`config.mk`:
```
export PLATFORM = ihp-sg13g2
export DESIGN_NAME = pipe_ctrl_s
export DESIGN_NICKNAME = d
export VERILOG_FILES = /design/src/rtl/pipe_ctrl_pkg.sv /design/src/rtl/perf_ctr_s.sv /design/src/rtl/pipe_ctrl_s.sv
export SDC_FILE = /design/constraint.sdc
export NUM_CORES = 1
export LEC_CHECK = 0
export BUFFER_PORTS_ARGS = -buffer_cell sg13g2_buf_2
export CORE_MARGIN = 24
export CORE_UTILIZATION = 54
export DETAILED_ROUTE_END_ITERATION = 10
export PLACE_DENSITY = 0.87
export SYNTH_ARGS = -nofsm -noshare
export SYNTH_HDL_FRONTEND = slang
export SYNTH_HIERARCHICAL = 1
export SYNTH_SLANG_ARGS = --single-unit
```
`constraint.sdc`:
```
create_clock -name clk -period 2 [get_ports clk]
set_clock_uncertainty 0.15 [all_clocks]
set_input_delay 0.3 -clock clk [delete_from_list [all_inputs] [get_ports clk]]
set_output_delay 0.3 -clock clk [all_outputs]
set_load 0.005 [all_outputs]
```
`src/rtl/pipe_ctrl_pkg.sv`:
```
// Shared types for the pipeline sequencer: FSM state encoding, drain default
// and the per-stage enable/flush control pair.
package pipe_ctrl_pkg;

  localparam int unsigned DRAIN_CYCLES_DEF = 4;

  typedef enum logic [1:0] {
    ST_RUN      = 2'd0,
    ST_MEM_WAIT = 2'd1,
    ST_DRAIN    = 2'd2,
    ST_HALTED   = 2'd3
  } state_e;

  typedef struct packed {
    logic en;
    logic flush;
  } stage_ctl_t;

endpackage

```
`src/rtl/perf_ctr_s.sv`:
```
// Free-running wrap-around event counter.
module perf_ctr_s #(
  parameter int unsigned CNT_W = 32
) (
  input  logic             clk,
  input  logic             rst,
  input  logic             inc_i,
  output logic [CNT_W-1:0] cnt_o
);

  logic [CNT_W-1:0] cnt_q;
  logic [CNT_W-1:0] cnt_d;

  always_comb begin
    cnt_d = cnt_q;
    if (inc_i) cnt_d = cnt_q + CNT_W'(1);
  end

  always_ff @(posedge clk or posedge rst) begin
    if (rst) cnt_q <= '0;
    else     cnt_q <= cnt_d;
  end

  assign cnt_o = cnt_q;

endmodule

```
`src/rtl/pipe_ctrl_s.sv`:
```
// Pipeline sequencer: merges load-use stall, branch redirect and dmem wait into
// per-stage enables/flushes, runs the halt/drain FSM and the perf counters.
module pipe_ctrl_s
  import pipe_ctrl_pkg::*;
#(
  parameter int unsigned CNT_W        = 32,
  parameter int unsigned DRAIN_CYCLES = DRAIN_CYCLES_DEF
) (
  input  logic             clk,
  input  logic             rst,
  input  logic             hdu_stall,
  input  logic             br_taken,
  input  logic             dmem_req,
  input  logic             dmem_ready,
  input  logic             halt_req,
  output logic             pc_en,
  output logic             ifid_en,
  output logic             idex_en,
  output logic             exmem_en,
  output logic             memwb_en,
  output logic             ifid_flush,
  output logic             idex_flush,
  output logic             memwb_bubble,
  output logic             halted,
  output logic [1:0]       state_o,
  output logic [CNT_W-1:0] stall_cnt,
  output logic [CNT_W-1:0] wait_cnt,
  output logic [CNT_W-1:0] flush_cnt
);

  localparam int unsigned DCW = (DRAIN_CYCLES > 1) ? $clog2(DRAIN_CYCLES) : 1;
  localparam logic [DCW-1:0] DRAIN_LAST = DCW'(DRAIN_CYCLES - 1);

  state_e         state_q, state_d;
  logic [DCW-1:0] drain_cnt_q, drain_cnt_d;
  logic           halted_q, halted_d;

  stage_ctl_t pc_c, ifid_c, idex_c, exmem_c, memwb_c;
  logic       bubble_c;
  logic       freeze_c;
  logic       stall_inc_c, wait_inc_c, flush_inc_c;

  assign freeze_c = dmem_req & ~dmem_ready;

  // Next state, drain counter and per-stage controls in priority order.
  always_comb begin
    state_d     = state_q;
    drain_cnt_d = drain_cnt_q;
    pc_c        = '0;
    ifid_c      = '0;
    idex_c      = '0;
    exmem_c     = '0;
    memwb_c     = '0;
    bubble_c    = 1'b0;
    stall_inc_c = 1'b0;
    wait_inc_c  = 1'b0;
    flush_inc_c = 1'b0;

    if (!rst) begin
      unique case (state_q)
        ST_RUN, ST_MEM_WAIT, ST_DRAIN: begin
          if (freeze_c) begin
            memwb_c.en = 1'b1;
            bubble_c   = 1'b1;
            wait_inc_c = 1'b1;
          end else if (br_taken) begin
            pc_c        = '{en: 1'b1, flush: 1'b0};
            ifid_c      = '{en: 1'b1, flush: 1'b1};
            idex_c      = '{en: 1'b1, flush: 1'b1};
            exmem_c.en  = 1'b1;
            memwb_c.en  = 1'b1;
            flush_inc_c = 1'b1;
          end else if (hdu_stall) begin
            ifid_c.flush = (state_q == ST_DRAIN);
            idex_c       = '{en: 1'b1, flush: 1'b1};
            exmem_c.en   = 1'b1;
            memwb_c.en   = 1'b1;
            stall_inc_c  = 1'b1;
          end else begin
            pc_c.en      = (state_q != ST_DRAIN);
            ifid_c       = '{en: 1'b1, flush: (state_q == ST_DRAIN)};
            idex_c.en    = 1'b1;
            exmem_c.en   = 1'b1;
            memwb_c.en   = 1'b1;
          end

          if (state_q == ST_DRAIN) begin
            // Dropping halt_req aborts the drain; in-flight bubbles are harmless.
            if (!halt_req) begin
              state_d = ST_RUN;
            end else if (!freeze_c) begin
              if (br_taken) begin
                drain_cnt_d = '0;
              end else if (!hdu_stall) begin
                if (drain_cnt_q == DRAIN_LAST) state_d = ST_HALTED;
                else drain_cnt_d = drain_cnt_q + DCW'(1);
              end
            end
          end else if (freeze_c) begin
            state_d = ST_MEM_WAIT;
          end else if (halt_req) begin
            state_d     = ST_DRAIN;
            drain_cnt_d = '0;
          end else begin
            state_d = ST_RUN;
          end
        end
        ST_HALTED: begin
          if (!halt_req) state_d = ST_RUN;
        end
        default: state_d = ST_RUN;
      endcase
    end
  end

  assign halted_d = (state_d == ST_HALTED);

  always_ff @(posedge clk or posedge rst) begin
    if (rst) begin
      state_q     <= ST_RUN;
      drain_cnt_q <= '0;
      halted_q    <= 1'b0;
    end else begin
      state_q     <= state_d;
      drain_cnt_q <= drain_cnt_d;
      halted_q    <= halted_d;
    end
  end

  assign pc_en        = pc_c.en;
  assign ifid_en      = ifid_c.en;
  assign idex_en      = idex_c.en;
  assign exmem_en     = exmem_c.en;
  assign memwb_en     = memwb_c.en;
  assign ifid_flush   = ifid_c.flush;
  assign idex_flush   = idex_c.flush;
  assign memwb_bubble = bubble_c;
  assign halted       = halted_q;
  assign state_o      = state_q;

  perf_ctr_s #(.CNT_W(CNT_W)) u_stall_ctr (
    .clk   (clk),
    .rst   (rst),
    .inc_i (stall_inc_c),
    .cnt_o (stall_cnt)
  );

  perf_ctr_s #(.CNT_W(CNT_W)) u_wait_ctr (
    .clk   (clk),
    .rst   (rst),
    .inc_i (wait_inc_c),
    .cnt_o (wait_cnt)
  );

  perf_ctr_s #(.CNT_W(CNT_W)) u_flush_ctr (
    .clk   (clk),
    .rst   (rst),
    .inc_i (flush_inc_c),
    .cnt_o (flush_cnt)
  );

endmodule

```
==> run metrics, run 1 <==
clock transition at the registers of the reported paths roughly 0.03 ns; CP bufs+invs 2; Inserted Clock Buffers 17; Post-CTS Resized 0; Antenna Nets Post-Route 0; status finished, violations left; DR pass1 iterations 4; Placement Cell Area between 9000 and 10,000 um2; syn_area_per_cell a little over 20 um2; switching power about 0.72 mW; final number of max-transition violations 0; largest net degree at the start of global routing 17; Comb power frac ~6.2%; PortBufs 113; Final Hold Viols 0; WL final between 15,000 and 20,000 um; critical path cell sequence and2_1, nor2_1, and2_1, nand4_1, nor4_2, buf_1, buf_1, nand2_1, xnor2_1; maxcap violations 0; Post-Syn Nets about 410; DR vias ~3,400; CTS tree done; CTS HTree Levels 4; max-fanout violation count 1; final setup fails 0; crit path max-delay cell type nor4_2; Core Area roughly 15,000 um2; switch share 16.5%; relative slew slack between 80% and 90%; slowest stage delay, CP between 0.2 and 0.3 ns; Wirelength per Cell 27.3 um; Initial Util between 50% and 60%; initial DRC count around 230; register area between 4000 and 5000 um2; startpoint types flop; post-synthesis cell type count 24; # diodes 0; Seq pwr share between 60 and 70%; failing checks max-fanout violations; Tightest Hold Check Type in -> reg; delay-heaviest family, CP simple AND/OR/NAND/NOR gates; first-pass GRT wire length roughly 24,000 um; Die ar. a little under 30,000 um2; RSZ-0062 raised after global routing false; Root Buffer Master buf_4; Residual DRC 0; Area growth, synth to finish 20.2%; Top FF cell, synth dfrbpq_1; total negative slack 0 ns; Worst-Margin Slew 0.412 ns; minimum clock period 1.77 ns; Die Wd around 170 um; most frequent cells in the layout buf_2, dfrbpq_1, xnor2_1; yosys warns 6; fillers 701; footprint of the multi-input gates about 3100 um2; worst reg2reg setup slack between 0.2 and 0.25 ns; Die Ht approximately 170 um; clock latency on the worst-skew pair about 0.33 ns; global placement routability congestion 0.553; hold-fix buffers at CTS 0; power per cell area around 440 nW/um2; post-synth design cell area just over 8000 um2; Seq/Total Area, Yosys approximately 60%; clock power share between 20% and 30%; Synth Instances ~400; Peak VDD IR around 5300 uV; Crit Path Max Fanout 8; fmax about 560 MHz; Pwr Total ~4.4 mW; CTS Buffer Depth 2; Final Instance Area ~9900 um2; setup bufs post-CTS 0; share of cells above drive strength 1 roughly a quarter; data required time of the worst path approximately 2.1 ns; fin crit share around 89%; Site Rows 32; via-per-instance ratio just over 6; register bit total from synthesis a little over 100; hpwl dp 12,400 um; commonest non-fill, non-tap cell in the layout buf_2; Total GRT Usage about 7.2%; CTS Sinks 101; initial antenna violation count 0; Nets 566; vias in the first global route approximately 3,500; n_taps 0; Internal between 3 and 4 mW; type of the worst setup path reg -> reg; Pleak approximately 380 nW; total congestion overflow 0; crit path DAT between 1.5 and 2 ns; Ports approximately 110; CP endpoint kind flop
## kinds of logic (layout without fill, tap and decap cells)
group | Yosys count | in the layout | share of synthesized area [%]
DFF | 101 | 101 | 60.0
xor gates and xnor gates | 96 | 96 | 16.9
buffers and inverters | 22 | 189 | 1.94
AOI/OAI and AO/OA | 9 | 9 | 1.01
and+or+nand+nor | 173 | 173 | 20.1
## cells in the mapped netlist (5+ instances only)
cell type    n  area share [%]
dfrbpq_1   101              60
xnor2_1     80              14
nand3_1     41             4.5
nand4_1     37             4.9
nand2_1     30             2.6
nor2_1      18             1.6
and2_1      17             1.9
xor2_1      16             2.8
inv_1       14            0.92
a21oi_1      6            0.66
and4_1       6             1.1
nor3_1       6            0.66
buf_2        5            0.55
## power groups by stage
stage / clock network [mW] / logic [mW] / registers (mW)
floorplan: 0 / 0.111 / 3.03
global placement: 0 / 0.267 / 3.04
detailed placement: 0 / 0.277 / 3.05
CTS: 1.13 / 0.279 / 3.02
global route: 1.21 / 0.301 / 3.03
finish: 1.11 / 0.273 / 3.02
## area by class of cell
cell class              count  share of cell area [%]
clock buffers              17                    3.96
inverters                  14                   0.769
repair buffers            147                    13.1
clock inverters            11                   0.604
flip-flops and latches    101                    49.9
multi-input cells         278                    31.7
## state kept, by name, summed over array words and instances, names as in the netlist
register,cells
u_flush_ctr/cnt_o,32
u_stall_ctr/cnt_o,32
u_wait_ctr/cnt_o,32
drain_cnt_q,2
state_o,2
halted,1
## path summary, 6_finish.rpt
check                                           start               endpoint  cells past startpoint
worst max-delay path                       state_o[1]   u_wait_ctr/cnt_o[16]                      9
worst min-delay path                         halt_req             state_o[1]                      3
worst max register to register             state_o[1]   u_wait_ctr/cnt_o[16]                      9
worst min register to register  u_stall_ctr/cnt_o[31]  u_stall_ctr/cnt_o[31]                      1
max in group asynchronous                         rst    u_wait_ctr/cnt_o[4]                      5
min in group asynchronous                         rst             state_o[0]                      2
## metrics by stage
step | setup slack (ns) | hold slack (ns) | util [%] | std cells
final | 0.228 | 0.0562 | 66.4 | 568
after global routing | 0.0678 | 0.0461 | 66.4 | 568
after CTS | 0.201 | 0.0377 | 66.4 | 568
after detailed placement | 0.0543 | 0.125 | 63.4 | 540
after global placement | 0.128 | 0.118 | 63.4 | 540
after floorplan | 0.218 | 0.109 | - | 401
## routing by layer
layer	wire length [um]	global-route usage, %	vias to the layer above
Metal5	0	0	-
Metal4	333	0.0463	0
Metal3	6700	10.7	80
Metal2	8470	19.2	1566
Metal1	-	-	1791
## worst register-to-register path: stages (launching register included)
cell and delay, ns:
dfrbpq_1 0.22, and2_1 0.11, nor2_1 0.10, and2_1 0.17, nand4_1 0.17, nor4_2 0.25, buf_1 0.20, buf_1 0.12
nand2_1 0.07, xnor2_1 0.09
Note: power is estimated with default switching activity, not from simulation.
==> inputs of run 2 (changes only) <==
--- a/config.mk
+++ b/config.mk
@@ -5,7 +5,9 @@
 export SDC_FILE = /design/constraint.sdc
 export NUM_CORES = 1
 export LEC_CHECK = 0
+export ABC_AREA = 1
 export BUFFER_PORTS_ARGS = -buffer_cell sg13g2_buf_2
+export CORE_ASPECT_RATIO = 0.75
 export CORE_MARGIN = 24
 export CORE_UTILIZATION = 54
 export DETAILED_ROUTE_END_ITERATION = 10
==> run 2 against run 1 <==
  * Hold slack gained 0.079 ns
  * The flow still finishes with violations (max-fanout violations)
  * Combinational power increased by 9.9%
  * Final cell count up 7.7%
  * Sequential power hardly changed
==> run metrics, run 2 <==
status finished, violations left; failing checks max-fanout violations; Pleak 339 nW; delay-heaviest family, CP simple AND/OR/NAND/NOR gates; PortBufs about 110; top cells by count, synth dfrbpq_1, nand2_1, nor2_1; most common cell in the netlist dfrbpq_1; Worst-Margin Slew 0.284 ns; Die ar. roughly 30,000 um2; WL final 16,000 um; Synth Instances roughly 450; startpoint types flop; Seq/Total Area, Yosys between 60% and 70%; top area cells in the synthesized netlist dfrbpq_1, xnor2_1, nand2_1; Die Wd ~190 um; data required time of the worst path between 2 and 2.5 ns; most frequent cells in the layout buf_2, dfrbpq_1, inv_1; relative slew slack roughly nine tenths; hold-fix buffers at CTS 0; Area growth, synth to finish 24.8%; register bit total from synthesis 101; total congestion overflow 0; R2R Path End u_flush_ctr/cnt_o[31]; Reg2Reg Depth 10; CTS tree done; main combinational cell family by area after synthesis simple AND/OR/NAND/NOR gates; yosys warns 6; hold wc startpoint halt_req; power per cell area about 500 nW/um2; Top FF cell, synth dfrbpq_1; Peak VDD IR 11,400 uV; via-per-instance ratio 5.66; RSZ-0062 raised after global routing false; total negative slack 0 ns; DR vias between 3,000 and 4,000; Crit Path Max Fanout 6; Nets 610; Site Rows 27; CTS HTree Levels 4; max-fanout violation count 1; CTS Buffer Depth 2; Antenna Nets Post-Route 0; Root Buffer Master buf_8; Total GRT Usage under 10%; Post-Syn Nets between 400 and 500; Max Used Layer Metal4; worst reg2reg setup slack around 0.26 ns; syn_area_per_cell approximately 19 um2; CP endpoint kind flop; Final Hold Viols 0; initial DRC count a little over 200; slowest stage delay, CP 0.29 ns; CTS Sinks 101; critical path cell sequence a21oi_2, nand2_2, nor2_1, buf_1, nand3_1, nor2_1, nand4_1, nor3_2, nand3_1, nand2_1; type of the worst setup path reg -> reg; Worst R2R Start state_o[1]; post-synthesis simple-gate area fraction 22.7%; Placement Cell Area around 9400 um2; Hold Path Sink drain_cnt_q[1]; final number of max-transition violations 0; Ports around 110; fmax approximately 570 MHz; global placement routability congestion ~0.55; Yosys top cell area share 60.1%; post-synthesis compound-gate area fraction about 3.1%; CP bufs+invs 1; vias in the first global route 3,580; hold path cells 4; Residual DRC 0; post-synthesis mux area share 0%; Inserted Clock Buffers 17; Final Instance Area about 10,000 um2; Tightest Hold Check Type in -> reg; clock latency on the worst-skew pair around 0.3 ns; largest net degree at the start of global routing 17; Core Area roughly 15,000 um2; fin crit share a little under 90%; post-synth design cell area a little over 8000 um2; maxcap violations 0; n_taps 0; first-pass GRT wire length between 20,000 and 30,000 um; crit path max-delay cell type nand4_1; WL Metal4 between 200 and 300 um; crit path DAT about 1.8 ns; hpwl dp between 10,000 and 15,000 um; initial antenna violation count 0; post-synthesis cell type count 25; Initial Util a little under three fifths; # diodes 0; cell taking the most area after synthesis dfrbpq_1; wl on Metal2 between 8000 and 9000 um; clock transition at the registers of the reported paths approximately 0.03 ns; minimum clock period around 1.7 ns; Wirelength per Cell ~26 um; DR pass1 iterations 4; commonest non-fill, non-tap cell in the layout buf_2; Metal3 Wirelength roughly 6900 um; share of cells above drive strength 1 27.9%; final setup fails 0; post-synthesis xor/xnor area fraction about 11%; Die Ht ~150 um
run 2: changes by cell type in the layout (fill, tap and decap cells not counted), moves of 17 or more:
cell,previous run,this run
nand2_1,30,47
inv_1,25,51
nor2b_1,3,32
nor2_1,18,45
a21oi_1,6,23
nand4_1,37,3
xnor2_1,80,42
run 2: final cells by class:
| type | instances | area [um2] |
|---|---|---|
| timing repair buffer | 140 | 1240 |
| clock buffer | 17 | 749 |
| sequential | 101 | 4950 |
| inverter | 40 | 218 |
| fill | 656 | 4270 |
| clock inverter | 11 | 59.9 |
| multi-input combinational | 303 | 3070 |
run 2: worst register-to-register path, stage delays in order (launching register included):
cell and delay, ns:
dfrbpq_1 0.23, a21oi_2 0.11, nand2_2 0.10, nor2_1 0.13, buf_1 0.14, nand3_1 0.08
nor2_1 0.09, nand4_1 0.29, nor3_2 0.17, nand3_1 0.10, nand2_1 0.05
run 2: logic make-up (layout without fill, tap and decap cells):
logic type | count (synthesis) | after routing
AO/OA/AOI/OAI | 27 | 27
AND/OR/NAND/NOR | 211 | 211
XOR/XNOR | 65 | 65
buffers and inverters | 41 | 208
flip-flops | 101 | 101
run 2: repair_timing:
item                                    CTS  global route
endpoints found under the setup margin    0             4
gates resized for setup                   0             1
setup buffers                             0             4
run 2: metrics by stage:
| stage | hold WS [ns] | power [mW] | instances | util [%] | setup slack [ns] |
|---|---|---|---|---|---|
| after global placement | 0.128 | 3.34 | 580 | 64.8 | 0.147 |
| after detailed placement | 0.129 | 3.35 | 580 | 64.8 | 0.0538 |
| final | 0.135 | 5.14 | 612 | 70.6 | 0.256 |
| after floorplan | 0.121 | 3.16 | 445 | - | 0.207 |
| after global routing | 0.151 | 5.30 | 612 | 70.6 | 0.0310 |
| after CTS | 0.127 | 5.17 | 608 | 70.4 | 0.164 |
run 2: worst max path at each step:
stage / from / end / slack [ns] / depth (start not counted)
6_report: state_o[1] / u_flush_ctr/cnt_o[31] / 0.26 / 10
5_1_grt: state_o[1] / u_stall_ctr/cnt_o[10] / 0.03 / 11
4_1_cts: state_o[1] / u_wait_ctr/cnt_o[31] / 0.16 / 11
3_5_place_dp: dmem_ready / u_wait_ctr/cnt_o[31] / 0.05 / 13
3_3_place_gp: dmem_ready / u_flush_ctr/cnt_o[31] / 0.15 / 12
2_1_floorplan: dmem_ready / u_wait_ctr/cnt_o[10] / 0.21 / 11
run 2: power breakdown:
| part | switching [mW] | internal (mW) |
|---|---|---|
| Sequential | 0.108 | 2.92 |
| Clock | 0.600 | 1.21 |
| Combinational | 0.142 | 0.157 |
run 2: metal layers:
| layer | vias to the layer above | track usage (%) |
|---|---|---|
| Metal5 | - | 0 |
| Metal4 | 0 | 0 |
| Metal3 | 64 | 11.5 |
| Metal2 | 1581 | 19.3 |
| Metal1 | 1817 | - |
==> inputs of run 3 (changes only) <==
--- a/config.mk
+++ b/config.mk
@@ -9,9 +9,11 @@
 export BUFFER_PORTS_ARGS = -buffer_cell sg13g2_buf_2
 export CORE_ASPECT_RATIO = 0.75
 export CORE_MARGIN = 24
-export CORE_UTILIZATION = 54
+export CORE_UTILIZATION = 55
+export CTS_BUF_LIST = sg13g2_buf_4 sg13g2_buf_8
 export DETAILED_ROUTE_END_ITERATION = 10
-export PLACE_DENSITY = 0.87
+export PLACE_DENSITY = 0.88
+export SLEW_MARGIN = 30
 export SYNTH_ARGS = -nofsm -noshare
 export SYNTH_HDL_FRONTEND = slang
 export SYNTH_HIERARCHICAL = 1
==> run 3 against run 2 <==
  * Clock power down 38%
  * Sequential cell count unchanged
  * Register-to-register slack worse by 0.10 ns
  * The flow still finishes with violations (max-fanout violations)
  * Largest power group unchanged
  * Worst setup slack worse by 0.10 ns
==> run metrics, run 3 (synthesis gave the netlist of run 2 again) <==
Root Buffer Master buf_8; WL Metal4 roughly 220 um; wl on Metal2 about 8100 um; critical path cell sequence a21oi_2, nand2_2, nor2b_1, nand2_1, nor2_1, nand2_1, nor2_1, inv_1, nor3_1, nand2_1, xnor2_1; fin crit share 92.2%; DR vias approximately 3,500; Ports about 110; crit path max-delay cell type dfrbpq_1; vias in the first global route ~3,600; most frequent cells in the layout buf_2, dfrbpq_1, inv_1; Worst-Margin Slew roughly 0.25 ns; Seq pwr share 68.1%; maxcap violations 0; switching power 0.736 mW; max-fanout violation count 1; Post-CTS Resized 0; hold-fix buffers at CTS 0; CTS HTree Levels 4; Comb power frac 6.6%; Wirelength per Cell 25.5 um; Antenna Nets Post-Route 0; startpoint types flop; slowest stage delay, CP ~0.22 ns; CP endpoint kind flop; via-per-instance ratio 5.69; DR pass1 iterations 4; Area growth, synth to finish 20.3%; Total GRT Usage 7.09%; Die Wd between 150 and 200 um; Tightest Hold Check Type reg -> reg; commonest non-fill, non-tap cell in the layout buf_2; Inserted Clock Buffers 17; Metal3 Wirelength between 7000 and 8000 um; Core Area approximately 14,000 um2; fillers ~670; delay-heaviest family, CP simple AND/OR/NAND/NOR gates; Die ar. 29,200 um2; # diodes 0; n_taps 0; switch share 16.6%; largest net degree at the start of global routing 17; CTS Sinks 101; power per cell area 448 nW/um2; hpwl dp 12,600 um; Die Ht between 150 and 200 um; CP dominant cell by count nand2_1; Crit Path Max Fanout 5; type of the worst setup path reg -> reg; first-pass GRT wire length ~24,000 um; clock power share around 25%; Site Rows 27; failing checks max-fanout violations; CTS tree done; CTS Buffer Depth 2; total negative slack 0 ns; WL final about 16,000 um; data required time of the worst path a little under 2 ns; setup bufs post-CTS 0; Peak VDD IR 4830 uV; minimum clock period 1.84 ns; Placement Setup Slack 0.0273 ns; status finished, violations left; initial antenna violation count 0; initial DRC count between 150 and 200; Final Instance Area a little under 10,000 um2; clock latency on the worst-skew pair 0.22 ns; Final Hold Viols 0; fmax between 500 and 600 MHz; relative slew slack about nine tenths; PnR worst setup slack 0.157 ns; Placement Cell Area about 9400 um2; Initial Util 57.2%; crit path DAT 1.80 ns; total congestion overflow 0; global placement routability congestion 0.572; Pleak between 300 and 400 nW; CP bufs+invs 1; clock transition at the registers of the reported paths ~0.030 ns; Nets slightly above 600; worst reg2reg setup slack roughly 0.16 ns; RSZ-0062 raised after global routing false; final number of max-transition violations 0; Internal about 3.7 mW; Residual DRC 0; PortBufs 113; share of cells above drive strength 1 between 20 and 30%; final setup fails 0
run 3: cell types whose count changed in the layout (fill, tap and decap cells not counted), sizes merged:
cell,change
buf,-2
run 3: power groups by stage:
stage / clock (mW) / combinational (mW) / sequential [mW]
2_1_floorplan: 0 / 0.127 / 3.03
3_3_place_gp: 0 / 0.294 / 3.05
3_5_place_dp: 0 / 0.302 / 3.05
4_1_cts: 1.15 / 0.304 / 3.03
5_1_grt: 1.22 / 0.331 / 3.04
6_report: 1.12 / 0.294 / 3.03
run 3: final cells by class:
class                      count  area, um2  area share (%)
clock inverter                11       59.9           0.604
inverter                      40        218            2.20
sequential                   101       4950            49.9
timing repair buffer         138       1220            12.3
multi-input combinational    303       3060            30.9
clock buffer                  17        401            4.05
run 3: worst paths after layout:
check                                      start                     to  depth (start not counted)
max reg2reg                           state_o[0]  u_stall_ctr/cnt_o[10]                         11
min                        u_stall_ctr/cnt_o[24]  u_stall_ctr/cnt_o[24]                          1
min reg2reg                u_stall_ctr/cnt_o[24]  u_stall_ctr/cnt_o[24]                          1
max                                   state_o[0]  u_stall_ctr/cnt_o[10]                         11
min in group asynchronous                    rst         drain_cnt_q[1]                          3
max in group asynchronous                    rst   u_stall_ctr/cnt_o[9]                          5
run 3: worst register-to-register path: stages, from the launching register on:
cell      delay, ns
dfrbpq_1       0.22
a21oi_2        0.12
nand2_2        0.10
nor2b_1        0.14
nand2_1        0.12
nor2_1         0.13
nand2_1        0.10
nor2_1         0.15
inv_1          0.06
nor3_1         0.22
nand2_1        0.11
xnor2_1        0.11
run 3: per-layer routing:
| metal | share of wire [%] | up-vias | track usage [%] |
|---|---|---|---|
| Metal2 | 52 | 1595 | 17.1 |
| Metal5 | 0 | - | 0 |
| Metal3 | 46 | 64 | 11.9 |
| Metal1 | - | 1809 | - |
| Metal4 | 1.4 | 0 | 0 |
run 3: through the flow:
stage               utilization [%]  total power, mW  hold slack [ns]  cells
detailed placement             65.6             3.36            0.130    582
global placement               65.6             3.34            0.127    582
floorplan                         -             3.16            0.121    445
finish                         68.8             4.44            0.140    610
CTS                            68.8             4.48            0.142    610
global route                   68.8             4.59            0.158    610
